## src/rtl/spi_reg_bridge_if.sv

```systemverilog
// Signal bundle between an SPI host / register block pair and spi_reg_bridge.
// The slave modport is the bridge's view; the master modport drives SPI and returns read data.
interface spi_reg_bridge_if #(
   parameter int unsigned ADDR_W = 3
);
   logic              i_sclk;
   logic              i_cs_n;
   logic              i_mosi;
   logic              o_miso;
   logic              o_miso_oe;
   logic              o_wr_n;
   logic [ADDR_W-1:0] o_addr;
   logic [7:0]        o_data;
   logic [7:0]        i_rdata;
   logic              o_busy;

   modport slave (
      input  i_sclk, i_cs_n, i_mosi, i_rdata,
      output o_miso, o_miso_oe, o_wr_n, o_addr, o_data, o_busy
   );

   modport master (
      output i_sclk, i_cs_n, i_mosi, i_rdata,
      input  o_miso, o_miso_oe, o_wr_n, o_addr, o_data, o_busy
   );
endinterface

```

## src/rtl/spi_reg_bridge.sv

```systemverilog
// SPI mode-0 slave turning host frames (command byte + data bytes) into
// single-cycle register writes and auto-incrementing register reads.
module spi_reg_bridge #(
   parameter int unsigned ADDR_W      = 3,
   parameter int unsigned SYNC_STAGES = 2
) (
   input logic             i_clk,
   input logic             i_rst_n,
   spi_reg_bridge_if.slave bus
);

   typedef enum logic [1:0] {StIdle, StCmd, StWrData, StRdData} state_e;

   logic [SYNC_STAGES-1:0] r_sclk_sync;
   logic [SYNC_STAGES-1:0] r_cs_sync;
   logic [SYNC_STAGES-1:0] r_mosi_sync;
   logic [SYNC_STAGES-1:0] r_vld;
   logic                   r_sclk_d;
   logic                   r_armed;

   state_e                 r_state;
   state_e                 w_state_d;
   logic [2:0]             r_bit_cnt;
   logic [7:0]             r_shift;
   logic [7:0]             r_tx;
   logic                   r_load;
   logic                   r_skip;
   logic                   r_oe;
   logic                   r_wr_n;
   logic [ADDR_W-1:0]      r_addr;
   logic [7:0]             r_data;

   logic                   w_sclk_s;
   logic                   w_cs_s;
   logic                   w_mosi_s;
   logic                   w_sync_ok;
   logic                   w_sclk_rise;
   logic                   w_sclk_fall;
   logic                   w_byte_done;
   logic [7:0]             w_rx_byte;
   logic                   w_wr_fire;
   logic                   w_addr_load;
   logic                   w_rd_advance;
   logic                   w_tx_pend;

   // CS synchroniser resets high so the bus looks deselected until real samples arrive.
   always_ff @(posedge i_clk or negedge i_rst_n) begin
      if (!i_rst_n) begin
         r_sclk_sync <= '0;
         r_cs_sync   <= '1;
         r_mosi_sync <= '0;
         r_vld       <= '0;
         r_sclk_d    <= 1'b0;
      end else begin
         r_sclk_sync <= {r_sclk_sync[SYNC_STAGES-2:0], bus.i_sclk};
         r_cs_sync   <= {r_cs_sync[SYNC_STAGES-2:0], bus.i_cs_n};
         r_mosi_sync <= {r_mosi_sync[SYNC_STAGES-2:0], bus.i_mosi};
         r_vld       <= {r_vld[SYNC_STAGES-2:0], 1'b1};
         r_sclk_d    <= w_sclk_s;
      end
   end

   assign w_sclk_s    = r_sclk_sync[SYNC_STAGES-1];
   assign w_cs_s      = r_cs_sync[SYNC_STAGES-1];
   assign w_mosi_s    = r_mosi_sync[SYNC_STAGES-1];
   assign w_sync_ok   = r_vld[SYNC_STAGES-1];
   assign w_sclk_rise = w_sclk_s & ~r_sclk_d;
   assign w_sclk_fall = ~w_sclk_s & r_sclk_d;
   assign w_rx_byte   = {r_shift[6:0], w_mosi_s};

   // A frame already in progress at reset release is ignored until CS is seen high.
   always_ff @(posedge i_clk or negedge i_rst_n) begin
      if (!i_rst_n) begin
         r_armed <= 1'b0;
      end else if (w_sync_ok && w_cs_s) begin
         r_armed <= 1'b1;
      end
   end

   always_ff @(posedge i_clk or negedge i_rst_n) begin
      if (!i_rst_n) begin
         r_state <= StIdle;
      end else begin
         r_state <= w_state_d;
      end
   end

   always_comb begin
      w_state_d    = r_state;
      w_byte_done  = 1'b0;
      w_wr_fire    = 1'b0;
      w_addr_load  = 1'b0;
      w_rd_advance = 1'b0;
      if (w_cs_s) begin
         w_state_d = StIdle;
      end else begin
         w_byte_done = w_sclk_rise && (r_bit_cnt == 3'd7) && (r_state != StIdle);
         case (r_state)
            StIdle: begin
               if (r_armed) begin
                  w_state_d = StCmd;
               end
            end
            StCmd: begin
               if (w_byte_done) begin
                  w_addr_load = 1'b1;
                  w_state_d   = w_rx_byte[7] ? StRdData : StWrData;
               end
            end
            StWrData: w_wr_fire    = w_byte_done;
            StRdData: w_rd_advance = w_byte_done;
            default:  w_state_d    = StIdle;
         endcase
      end
   end

   assign w_tx_pend = (w_addr_load && w_rx_byte[7]) || w_rd_advance;

   always_ff @(posedge i_clk or negedge i_rst_n) begin
      if (!i_rst_n) begin
         r_bit_cnt <= 3'd0;
         r_shift   <= 8'h00;
      end else if (w_cs_s || (r_state == StIdle)) begin
         r_bit_cnt <= 3'd0;
         r_shift   <= 8'h00;
      end else if (w_sclk_rise) begin
         r_bit_cnt <= r_bit_cnt + 3'd1;
         r_shift   <= w_rx_byte;
      end
   end

   // Address advances the cycle after a write strobe, or right after a read byte completes.
   always_ff @(posedge i_clk or negedge i_rst_n) begin
      if (!i_rst_n) begin
         r_wr_n <= 1'b1;
         r_data <= 8'h00;
         r_addr <= '0;
      end else begin
         r_wr_n <= ~w_wr_fire;
         if (w_wr_fire) begin
            r_data <= w_rx_byte;
         end
         if (w_addr_load) begin
            r_addr <= w_rx_byte[ADDR_W-1:0];
         end else if (!r_wr_n || w_rd_advance) begin
            r_addr <= r_addr + 1'b1;
         end
      end
   end

   // r_load delays the capture one cycle so i_rdata reflects the updated address.
   always_ff @(posedge i_clk or negedge i_rst_n) begin
      if (!i_rst_n) begin
         r_tx   <= 8'h00;
         r_load <= 1'b0;
         r_skip <= 1'b0;
         r_oe   <= 1'b0;
      end else begin
         r_oe <= (w_state_d == StRdData);
         if (w_cs_s) begin
            r_tx   <= 8'h00;
            r_load <= 1'b0;
            r_skip <= 1'b0;
         end else begin
            r_load <= w_tx_pend;
            if (r_load) begin
               r_tx <= bus.i_rdata;
            end else if (w_sclk_fall && !r_skip && (r_state == StRdData)) begin
               r_tx <= {r_tx[6:0], 1'b0};
            end
            if (w_byte_done) begin
               r_skip <= 1'b1;
            end else if (w_sclk_fall) begin
               r_skip <= 1'b0;
            end
         end
      end
   end

   assign bus.o_miso    = r_tx[7];
   assign bus.o_miso_oe = r_oe;
   assign bus.o_wr_n    = r_wr_n;
   assign bus.o_addr    = r_addr;
   assign bus.o_data    = r_data;
   assign bus.o_busy    = ~w_cs_s;

endmodule

```

## src/flat_wrapper.sv

```systemverilog
// flat-port wrapper written by rule: the top's interface ports become plain ports
module spi_reg_bridge_flat 
#(
   parameter int unsigned ADDR_W      = 3,
   parameter int unsigned SYNC_STAGES = 2
)
  (i_clk, i_rst_n, bus_i_sclk, bus_i_cs_n, bus_i_mosi, bus_i_rdata, bus_o_miso, bus_o_miso_oe, bus_o_wr_n, bus_o_addr, bus_o_data, bus_o_busy);
  spi_reg_bridge_if #(.ADDR_W(ADDR_W)) bus_i ();
  input logic i_clk;
  input logic i_rst_n;
  input wire logic [$bits(bus_i.i_sclk)-1:0] bus_i_sclk;
  input wire logic [$bits(bus_i.i_cs_n)-1:0] bus_i_cs_n;
  input wire logic [$bits(bus_i.i_mosi)-1:0] bus_i_mosi;
  input wire logic [$bits(bus_i.i_rdata)-1:0] bus_i_rdata;
  output wire logic [$bits(bus_i.o_miso)-1:0] bus_o_miso;
  output wire logic [$bits(bus_i.o_miso_oe)-1:0] bus_o_miso_oe;
  output wire logic [$bits(bus_i.o_wr_n)-1:0] bus_o_wr_n;
  output wire logic [$bits(bus_i.o_addr)-1:0] bus_o_addr;
  output wire logic [$bits(bus_i.o_data)-1:0] bus_o_data;
  output wire logic [$bits(bus_i.o_busy)-1:0] bus_o_busy;
  assign bus_i.i_sclk = bus_i_sclk;
  assign bus_i.i_cs_n = bus_i_cs_n;
  assign bus_i.i_mosi = bus_i_mosi;
  assign bus_i.i_rdata = bus_i_rdata;
  assign bus_o_miso = bus_i.o_miso;
  assign bus_o_miso_oe = bus_i.o_miso_oe;
  assign bus_o_wr_n = bus_i.o_wr_n;
  assign bus_o_addr = bus_i.o_addr;
  assign bus_o_data = bus_i.o_data;
  assign bus_o_busy = bus_i.o_busy;
  spi_reg_bridge #(.ADDR_W(ADDR_W), .SYNC_STAGES(SYNC_STAGES)) u_core (.i_clk(i_clk), .i_rst_n(i_rst_n), .bus(bus_i));
endmodule
```

## config.mk

```make
export PLATFORM = asap7
export DESIGN_NAME = spi_reg_bridge_flat
export DESIGN_NICKNAME = d
export VERILOG_FILES = /design/src/rtl/spi_reg_bridge_if.sv /design/src/rtl/spi_reg_bridge.sv /design/src/flat_wrapper.sv
export SDC_FILE = /design/constraint.sdc
export NUM_CORES = 1
export LEC_CHECK = 0
export BUFFER_PORTS_ARGS = -buffer_cell BUFx2_ASAP7_75t_R
export CAP_MARGIN = 0
export CORE_MARGIN = 1.5
export CORE_UTILIZATION = 50
export CORNER = BC
export DETAILED_ROUTE_END_ITERATION = 16
export PLACE_DENSITY = 0.79
export SLEW_MARGIN = 5
export SYNTH_ARGS = -nofsm -noshare
export SYNTH_HDL_FRONTEND = slang
export SYNTH_SLANG_ARGS = --single-unit
```

## constraint.sdc

```tcl
# times in ps, capacitances in fF
create_clock -name i_clk -period 200 [get_ports i_clk]
set_input_delay 20 -clock i_clk [delete_from_list [all_inputs] [get_ports i_clk]]
set_output_delay 20 -clock i_clk [all_outputs]
set_load 0.5 [all_outputs]
```

==> impl_metrics.env, run 1 <==
export IMPL_synth_area_leaders="DFFASRHQNx1 58%, NAND2x1 9.3%, INVx1 4.8%"
export IMPL_finish_utilization_pct=67.1
export IMPL_yosysSeqAreaShare_pct=58.4
export IMPL_antenna_cells=0
export IMPL_r2r_slack_ps=8
export IMPL_wl_m2_um=186
export IMPL_post_cts_setup_buffer_count=0
export IMPL_pwr_share_clk_pct=39.0
export IMPL_seqCellArea_sq_um=17.1
export IMPL_die_w_um=10.6
export IMPL_avgSynthCellArea_sq_um=0.158
export IMPL_power_frac_seq_pct=49.4
export IMPL_antenna_left=0
export IMPL_end_kind="register"
export IMPL_drt_iter0_markers=84
export IMPL_vias_per_cell=5.79
export IMPL_fmax_ghz=5.21
export IMPL_start_util_pct=52.6
export IMPL_rows=27
export IMPL_post_dp_cell_area_sq_um=34.6
export IMPL_routed_wl_um=505
export IMPL_gr_usage_all_layers_pct=5.88
export IMPL_slowest_stage="DFFASRHQNx1"
export IMPL_num_fill_cells=284
export IMPL_firstDrtPassIters=3
export IMPL_ir_drop_uv=3690
export IMPL_final_nets=304
export IMPL_fin_crit_ps=192
export IMPL_mostFrequentLayoutCells="59 x BUFx2, 46 x TIEHIx1, 45 x DFFASRHQNx1"
export IMPL_setup_viol=0
export IMPL_ys_warn_count=1
export IMPL_synth_area_sq_um=29.2
export IMPL_routabilityCongestion=0.535
export IMPL_ys_types=26
export IMPL_ys_ff_latch=45
export IMPL_clk_latency_ps=41
export IMPL_cpPeakStageDelay_ps=58
export IMPL_crit_required_ps=227
export IMPL_p_int_uw=300
export IMPL_dr_total_vias=2002
export IMPL_relSlewSlack_pct=77.7
export IMPL_cp_arrival_ps=219
export IMPL_crit_buf_inv=1
export IMPL_mostFrequentLayoutCell="BUFx2"
export IMPL_grt_pass1_vias=1836
export IMPL_power_leakage_nw=17.8
export IMPL_clockRootBuffer="BUFx2"
export IMPL_wl_m4_um=50
export IMPL_cts_tree="built"
export IMPL_critPathMaxFanout=6
export IMPL_yosysTopAreaCellShare_pct=58.4
export IMPL_io_pins=28
export IMPL_dp_hpwl_um=364
export IMPL_port_buffers=27
export IMPL_hold_class="input pin to register"
export IMPL_m3_wirelength_um=254
export IMPL_synthToLayoutAreaGrowth_pct=27.6
export IMPL_cts_path_max_buffers=2
export IMPL_switchingPower_uw=148
export IMPL_drc_errors=0
export IMPL_grt_pass1_wl_um=860
export IMPL_cpLargestDelayFamily="simple AND/OR/NAND/NOR gates"
export IMPL_period_share_pct=96.0
export IMPL_coreArea_sq_um=55.5
export IMPL_dieArea_sq_um=113
export IMPL_yosysTopAreaCell="DFFASRHQNx1"
export IMPL_overflow=0
export IMPL_synth_cells=185
export IMPL_wl_per_cell_um=1.46
export IMPL_power_density_nw_per_um2=12000
export IMPL_final_setup_tns_ps=0
export IMPL_die_h_um=10.6
export IMPL_critical_path_class="register to register"
export IMPL_top_layer_used="M5"
export IMPL_drive_gt1_share_pct=33.6
export IMPL_slew_viol_final=0
export IMPL_rsz0062_at_grt="no"
export IMPL_final_instance_count_excl_fill=346
export IMPL_clk_pin_slew_ps=32
export IMPL_max_cap_viol_count=0
export IMPL_whs_ps=1.28
export IMPL_start_kind="register"
export IMPL_fin_skew_ps=3.86
export IMPL_crit_chain="INVx1 > OR5x1 > OR4x1 > AO21x1 > AOI22x1"
export IMPL_cts_max_level=2
export IMPL_comb_power_share_pct=11.6
export IMPL_cts_sinks=45
export IMPL_status="finished, final reports clean"
export IMPL_tightest_slew_ps=71.3
export IMPL_fin_area_sq_um=37.3
export IMPL_dp_cells=311
export IMPL_multi_input_area_sq_um=9.91
export IMPL_hold_viol=0
export IMPL_swShare_pct=33.1
export IMPL_grt_max_degree=18
export IMPL_cts_buffers=5
-- flip-flops by register name, summed over array words and instances (netlist names), 2 cells and up --
register	cells
u_core.bus.o_data	8
u_core.r_mosi_sync	2
u_core.r_tx	8
u_core.bus.o_addr	3
u_core.r_sclk_sync	2
u_core.r_bit_cnt	3
u_core.r_cs_sync	2
u_core.r_state	2
u_core.r_shift	7
u_core.r_vld	2
-- per-stage QoR --
stage / power (mW) / setup slack, ps
global route: 0.463 / 0.662
floorplan: 0.252 / 14.1
global placement: 0.268 / 16.2
detailed placement: 0.268 / 15.6
CTS: 0.450 / 9.00
finish: 0.448 / 7.97
-- power by group through the flow --
stage               Combinational (mW)  Clock, mW  Sequential [mW]
floorplan                       0.0247          0            0.227
global placement                0.0395          0            0.228
detailed placement              0.0397          0            0.228
CTS                             0.0512      0.177            0.221
global route                    0.0551      0.186            0.222
finish                          0.0518      0.175            0.221
-- cells by family (layout without fill, tap and decap cells) --
kind of cell    count (synthesis)  in the layout  share of synthesized area (%)
other cells                     1             46                          0.150
simple gates                   60             60                           18.6
flops                          45             45                           58.4
compound gates                 39             39                           14.8
xor+xnor                        1              1                          0.549
buf+inv                        39            101                           7.49
-- cells in the mapped netlist --
cell	n
OA211x2	9
AND4x1	3
BUFx2	4
OA21x2	9
DFFASRHQNx1	45
TIEHIx1	1
AO32x1	7
AND3x1	4
OAI21x1	4
XOR2x2	1
INVx4	1
NOR2x1	3
AOI21x1	1
AO221x1	1
AO21x1	6
OR5x1	2
AND2x2	9
NAND2x1	31
OR4x1	1
AND4x2	1
AOI22x1	2
INVx1	32
OR3x1	5
AND5x1	1
BUFx6f	1
BUFx12f	1
-- tightest hold or removal path, cell delays in order --
cell and delay (ps):
BUFx2 10, BUFx2 12, NAND2x1 7, AOI21x1 7
-- final cells by class --
cell class                 count  area share, %
timing repair buffer          60           12.1
sequential                    45           45.8
tap                           54           4.23
clock inverter                 2          0.430
multi-input combinational    100           26.6
clock buffer                   6           1.45
tie                           46           5.40
inverter                      33           3.99
-- per-layer routing --
layer | global-route usage, % | vias to the layer above
M4 | 2.19 | 20
M6 | 0 | 0
M7 | 0 | -
M3 | 11.6 | 102
M5 | 1.70 | 0
M1 | - | 774
M2 | 13.2 | 1106
-- final timing paths --
path,depth (start not counted),to,start
max,5,u_core.bus.o_addr[2]$_DFFE_PN0P_,u_core.r_sclk_d$_DFF_PN0_
min,4,u_core.r_tx[0]$_DFFE_PN0P_,bus_i_rdata[0]
max reg2reg,5,u_core.bus.o_addr[2]$_DFFE_PN0P_,u_core.r_sclk_d$_DFF_PN0_
min reg2reg,1,u_core.r_mosi_sync[1]$_DFF_PN0_,u_core.r_mosi_sync[0]$_DFF_PN0_
max in group asynchronous,5,u_core.r_state[1]$_DFF_PN0_,i_rst_n
min in group asynchronous,4,u_core.bus.o_wr_n$_DFF_PN1_,i_rst_n
-- timing repair --
item	4_1_cts	5_1_grt
hold buffers	27	0
endpoints found under the hold margin	31	0
resized for setup	0	0
(Power assumes the default switching activity.)
==> run 2, diff against run 1 <==
--- a/config.mk
+++ b/config.mk
@@ -5,13 +5,14 @@
 export SDC_FILE = /design/constraint.sdc
 export NUM_CORES = 1
 export LEC_CHECK = 0
+export ABC_AREA = 1
 export BUFFER_PORTS_ARGS = -buffer_cell BUFx2_ASAP7_75t_R
 export CAP_MARGIN = 0
 export CORE_MARGIN = 1.5
 export CORE_UTILIZATION = 50
 export CORNER = BC
 export DETAILED_ROUTE_END_ITERATION = 16
-export PLACE_DENSITY = 0.79
+export PLACE_DENSITY = 0.82
 export SLEW_MARGIN = 5
 export SYNTH_ARGS = -nofsm -noshare
 export SYNTH_HDL_FRONTEND = slang
==> impl_metrics.env, run 2 <==
export IMPL_cts_path_max_buffers=2
export IMPL_synth_fa_ha_area_share_pct=0
export IMPL_ir_drop_uv=3980
export IMPL_dieArea_sq_um=120
export IMPL_hold_class="input pin to register"
export IMPL_grt_pass1_vias=1872
export IMPL_gr_usage_all_layers_pct=5.12
export IMPL_fmax_ghz=5.40
export IMPL_synth_area_leaders="DFFASRHQNx1 54%, NAND2x1 7.2%, INVx1 6.0%"
export IMPL_place_ws_ps=17.4
export IMPL_ys_ff_latch=45
export IMPL_crit_top_cell="NAND2x1"
export IMPL_power_leakage_nw=17.9
export IMPL_min_path_cells=3
export IMPL_cts_sinks=45
export IMPL_synth_flop_cell="DFFASRHQNx1"
export IMPL_power_density_nw_per_um2=12300
export IMPL_clockRootBuffer="BUFx2"
export IMPL_antenna_cells=0
export IMPL_hold_viol=0
export IMPL_critPathMaxFanout=8
export IMPL_cp_arrival_ps=214
export IMPL_grt_max_degree=30
export IMPL_crit_chain="NOR2x1 > NAND2x1 > NOR2x2 > AOI21x1 > NAND2x2 > NAND2x1 > NAND2x1"
export IMPL_clk_latency_ps=40
export IMPL_avgSynthCellArea_sq_um=0.153
export IMPL_dr_total_vias=1901
export IMPL_drt_iter0_markers=40
export IMPL_setup_viol=0
export IMPL_drc_errors=0
export IMPL_mostFrequentLayoutCells="46 x TIEHIx1, 45 x BUFx2, 45 x DFFASRHQNx1"
export IMPL_vias_per_cell=5.37
export IMPL_cts_resized=0
export IMPL_final_setup_tns_ps=0
export IMPL_start_util_pct=52.9
export IMPL_synth_area_sq_um=31.6
export IMPL_end_kind="register"
export IMPL_slowest_stage="DFFASRHQNx1"
export IMPL_final_instance_count_excl_fill=354
export IMPL_rows=28
export IMPL_finish_utilization_pct=64.8
export IMPL_synthToLayoutAreaGrowth_pct=22.4
export IMPL_rsz0062_at_grt="no"
export IMPL_synth_compound_area_share_pct=14.2
export IMPL_critical_path_class="register to register"
export IMPL_routabilityCongestion=0.528
export IMPL_synthSimpleGateAreaFrac_pct=21.7
export IMPL_yosysTopAreaCell="DFFASRHQNx1"
export IMPL_post_cts_setup_buffer_count=0
export IMPL_overflow=0
export IMPL_mostFrequentLayoutCell="TIEHIx1"
export IMPL_cts_buffers=5
export IMPL_drive_gt1_share_pct=25.2
export IMPL_port_buffers=27
export IMPL_whs_ps=1.52
export IMPL_slew_viol_final=0
export IMPL_synth_cells=206
export IMPL_clk_pin_slew_ps=28
export IMPL_reg2reg_depth=7
export IMPL_cts_max_level=2
export IMPL_status="finished, final reports clean"
export IMPL_io_pins=28
export IMPL_yosysTopAreaCellShare_pct=54.1
export IMPL_synth_most_common_cell="DFFASRHQNx1"
export IMPL_final_nets=310
export IMPL_num_fill_cells=321
export IMPL_synthArstFlopShare_pct=100
export IMPL_synth_xor_area_share_pct=1.02
export IMPL_die_h_um=10.9
export IMPL_synth_comb_area_leader="simple AND/OR/NAND/NOR gates"
export IMPL_coreArea_sq_um=59.6
export IMPL_ys_types=27
export IMPL_fin_crit_ps=185
export IMPL_netlist_top_cells_count="45 x DFFASRHQNx1, 43 x INVx1, 26 x NAND2x1"
export IMPL_firstDrtPassIters=4
export IMPL_tightest_slew_ps=94.2
export IMPL_dp_hpwl_um=366
export IMPL_routed_wl_um=464
export IMPL_relSlewSlack_pct=70.6
export IMPL_ys_warn_count=1
export IMPL_dp_cells=334
export IMPL_start_kind="register"
export IMPL_finalWorstSetupSlack_ps=14.8
export IMPL_max_cap_viol_count=0
export IMPL_cts_tree="built"
export IMPL_cpPeakStageDelay_ps=53
export IMPL_yosysSeqAreaShare_pct=54.1
export IMPL_grt_pass1_wl_um=819
export IMPL_cts_hold_buf=11
export IMPL_period_share_pct=92.6
export IMPL_antenna_left=0
export IMPL_die_w_um=10.9
export IMPL_crit_required_ps=229
export IMPL_fin_skew_ps=3.65
export IMPL_wl_per_cell_um=1.31
## run 2: power breakdown
part | leakage (nW) | internal (mW) | switching [mW]
clock network | 0.718 | 0.108 | 0.105
logic | 12.4 | 0.0154 | 0.0306
registers | 4.76 | 0.212 | 0.00452
## run 2: critical path: cells and delay by family, from the launching register on
family	cells	cell delay (ps)
and+or+nand+nor	6	96
AOI/OAI and AO/OA	1	24
DFF	1	53
## run 2: cell families after synthesis
family	count (synthesis)
flops	45
other cells	1
simple gates	67
xor+xnor	2
compound gates	41
buf+inv	50
## run 2: final timing paths
check	start	to	slack, ps
max in group asynchronous	i_rst_n	u_core.r_tx[2]$_DFFE_PN0P_	137
worst min register to register	u_core.r_vld[0]$_DFF_PN0_	u_core.r_vld[1]$_DFF_PN0_	31
worst min-delay path	bus_i_rdata[3]	u_core.r_tx[3]$_DFFE_PN0P_	2
worst max-delay path	u_core.r_bit_cnt[0]$_DFFE_PN0P_	u_core.bus.o_addr[1]$_DFFE_PN0P_	15
min in group asynchronous	i_rst_n	u_core.r_mosi_sync[0]$_DFF_PN0_	2
worst max register to register	u_core.r_bit_cnt[0]$_DFFE_PN0P_	u_core.bus.o_addr[1]$_DFFE_PN0P_	15
## run 2: final cells by class
type	instances	area [sq um]	share of cell area [%]
sequential	45	17.1	44.2
inverter	45	2.07	5.36
timing repair buffer	44	3.28	8.50
tap	56	1.63	4.23
multi-input combinational	110	11.6	30.2
clock buffer	8	0.904	2.34
tie	46	2.01	5.21
## run 2: per-stage QoR
step                cell area, sq um  power, mW
global route                    38.6      0.492
CTS                             38.5      0.479
floorplan                       33.5      0.250
global placement                36.8      0.264
finish                          38.6      0.476
detailed placement              36.8      0.265
## run 2: per-layer routing
metal  track usage (%)  vias to the layer above  wire length, um
M4                2.02                       17               33
M7                   0                        -                0
M6                   0                        0                0
M5                1.64                        0               19
M2                11.2                     1037              185
M1                   -                      774                -
M3                10.1                       73              225
==> run 3, diff against run 2 <==
--- a/config.mk
+++ b/config.mk
@@ -12,7 +12,7 @@
 export CORE_UTILIZATION = 50
 export CORNER = BC
 export DETAILED_ROUTE_END_ITERATION = 16
-export PLACE_DENSITY = 0.82
+export PLACE_DENSITY = 0.84
 export SLEW_MARGIN = 5
 export SYNTH_ARGS = -nofsm -noshare
 export SYNTH_HDL_FRONTEND = slang
==> constraint.sdc (replaced) <==
# times in ps, capacitances in fF
create_clock -name i_clk -period 170 [get_ports i_clk]
set_input_delay 17 -clock i_clk [delete_from_list [all_inputs] [get_ports i_clk]]
set_output_delay 17 -clock i_clk [all_outputs]
set_load 0.5 [all_outputs]
==> impl_metrics.env, run 3 (synthesis results as in run 2) <==
export IMPL_slew_viol_final=0
export IMPL_routed_wl_um=575
export IMPL_fin_crit_ps=171
export IMPL_end_kind="register"
export IMPL_port_buffers=27
export IMPL_gr_usage_all_layers_pct=5.79
export IMPL_cp_arrival_ps=200
export IMPL_r2r_slack_ps=-1
export IMPL_place_ws_ps=-0.224
export IMPL_power_density_nw_per_um2=12700
export IMPL_grt_max_degree=18
export IMPL_final_nets=344
export IMPL_crit_chain="NOR2x1 > NAND2x1 > NOR2x2 > BUFx3 > NAND3x1 > NAND2x1 > NAND2x1 > NAND2x1"
export IMPL_io_pins=28
export IMPL_cts_max_level=2
export IMPL_switchingPower_uw=180
export IMPL_r2r_end="u_core.bus.o_addr[2]$_DFFE_PN0P_"
export IMPL_setup_viol=3
export IMPL_start_kind="register"
export IMPL_firstDrtPassIters=3
export IMPL_drt_iter0_markers=48
export IMPL_rr_startpoint="u_core.r_bit_cnt[1]$_DFFE_PN0P_"
export IMPL_clk_pin_slew_ps=31
export IMPL_swShare_pct=33.8
export IMPL_finish_utilization_pct=70.3
export IMPL_num_fill_cells=317
export IMPL_pwr_share_clk_pct=39.0
export IMPL_reg2reg_depth=8
export IMPL_dp_hpwl_um=376
export IMPL_clk_latency_ps=42
export IMPL_min_path_cells=4
export IMPL_antenna_cells=0
export IMPL_slowest_stage="DFFASRHQNx1"
export IMPL_startpoint="u_core.r_bit_cnt[1]$_DFFE_PN0P_"
export IMPL_routabilityCongestion=0.522
export IMPL_critPathMaxFanout=5
export IMPL_grt_pass1_vias=1979
export IMPL_critical_path_class="register to register"
export IMPL_hold_viol=0
export IMPL_finalWorstSetupSlack_ps=-1.15
export IMPL_crit_required_ps=199
export IMPL_violations="negative setup slack"
export IMPL_dr_total_vias=2150
export IMPL_clockRootBuffer="BUFx2"
export IMPL_die_h_um=10.9
export IMPL_max_cap_viol_count=0
export IMPL_die_w_um=10.9
export IMPL_whs_ps=6.84
export IMPL_final_setup_tns_ps=-1.77
export IMPL_comb_power_share_pct=13.3
export IMPL_power_frac_seq_pct=47.7
export IMPL_synthToLayoutAreaGrowth_pct=32.8
export IMPL_drc_errors=0
export IMPL_tightest_slew_ps=51.6
export IMPL_power_leakage_nw=21.7
export IMPL_antenna_left=0
export IMPL_p_total_uw=533
export IMPL_cts_buffers=5
export IMPL_relSlewSlack_pct=83.9
export IMPL_cts_path_max_buffers=2
export IMPL_vias_per_cell=5.54
export IMPL_rsz0062_at_grt="yes"
export IMPL_cts_tree="built"
export IMPL_rows=28
export IMPL_crit_top_cell="NAND2x1"
export IMPL_fin_skew_ps=4.36
export IMPL_start_util_pct=52.9
export IMPL_mostFrequentLayoutCells="54 x BUFx2, 46 x TIEHIx1, 45 x DFFASRHQNx1"
export IMPL_cts_sinks=45
export IMPL_min_delay_start="bus_i_mosi"
export IMPL_hold_class="input pin to register"
export IMPL_status="finished, violations left"
export IMPL_drive_gt1_share_pct=34.9
export IMPL_dieArea_sq_um=120
export IMPL_p_int_uw=352
export IMPL_coreArea_sq_um=59.6
export IMPL_fmax_ghz=5.84
export IMPL_cpPeakStageDelay_ps=50
export IMPL_wl_per_cell_um=1.48
export IMPL_ir_drop_uv=3400
export IMPL_mostFrequentLayoutCell="BUFx2"
export IMPL_period_share_pct=101
export IMPL_min_to="u_core.r_mosi_sync[0]$_DFF_PN0_"
export IMPL_grt_pass1_wl_um=904
export IMPL_overflow=0
-- run 3: cell count changes in the layout (fill, tap and decap cells not counted), moves of 2 or more --
cell     delta
BUFx12      -2
BUFx2       +9
BUFx3      +19
BUFx6f      +3
INVx1       -4
INVx2       +4
NAND2x1     -2
NAND2x2     +2
-- run 3: metrics by stage --
stage	area, sq um	cells
after CTS	40.6	377
final	41.9	388
after global routing	41.9	388
after detailed placement	37.7	342
after global placement	37.7	342
after floorplan	33.5	251
-- run 3: worst max-delay path by stage --
stage                     slack (ps)                                to  depth (start not counted)
after global placement             4  u_core.bus.o_addr[0]$_DFFE_PN0P_                          8
final                             -1  u_core.bus.o_addr[2]$_DFFE_PN0P_                          8
after CTS                       -0.3  u_core.bus.o_addr[0]$_DFFE_PN0P_                          7
after floorplan                   -6  u_core.bus.o_addr[0]$_DFFE_PN0P_                          8
after global routing              -8  u_core.bus.o_addr[2]$_DFFE_PN0P_                          9
after detailed placement        -0.2  u_core.bus.o_addr[1]$_DFFE_PN0P_                          7
-- run 3: worst max-delay path, delay by kind of cell (launching register included) --
family / cells / cell delay (ps)
simple gates: 7 / 85
flops: 1 / 50
buf+inv: 1 / 21
-- run 3: power groups by stage --
stage	Clock, mW	Combinational [mW]	Sequential (mW)
5_1_grt	0.220	0.0747	0.255
4_1_cts	0.207	0.0661	0.254
3_3_place_gp	0	0.0511	0.263
6_report	0.208	0.0707	0.254
3_5_place_dp	0	0.0516	0.263
2_1_floorplan	0	0.0325	0.262
-- run 3: metal layers --
layer / track usage (%) / routed length (um) / up-vias
M1: - / - / 844
M2: 12.2 / 203 / 1168
M3: 11.8 / 299 / 116
M4: 2.35 / 51 / 22
M5: 1.91 / 20 / 0
M6: 0 / 0 / 0
M7: 0 / 0 / -
-- run 3: layout make-up --
cell class / count / area, sq um / share of cell area (%)
Clock buffer: 6 / 0.539 / 1.29
Tie cell: 46 / 2.01 / 4.80
Timing Repair Buffer: 77 / 6.23 / 14.9
Inverter: 45 / 2.13 / 5.08
Sequential cell: 45 / 17.1 / 40.7
Tap cell: 56 / 1.63 / 3.90
Clock inverter: 2 / 0.160 / 0.383
Multi-Input combinational cell: 111 / 12.1 / 29.0
-- run 3: what timing repair did --
| item | CTS | global route |
|---|---|---|
| resized for setup | 2 | 10 |
| endpoints found under the hold margin | 33 | 1 |
| setup endpoints to repair | 9 | 23 |
| hold buffers | 21 | 1 |
| gates cloned | 0 | 2 |
| pin swaps | 2 | 5 |
| setup buffers | 6 | 8 |
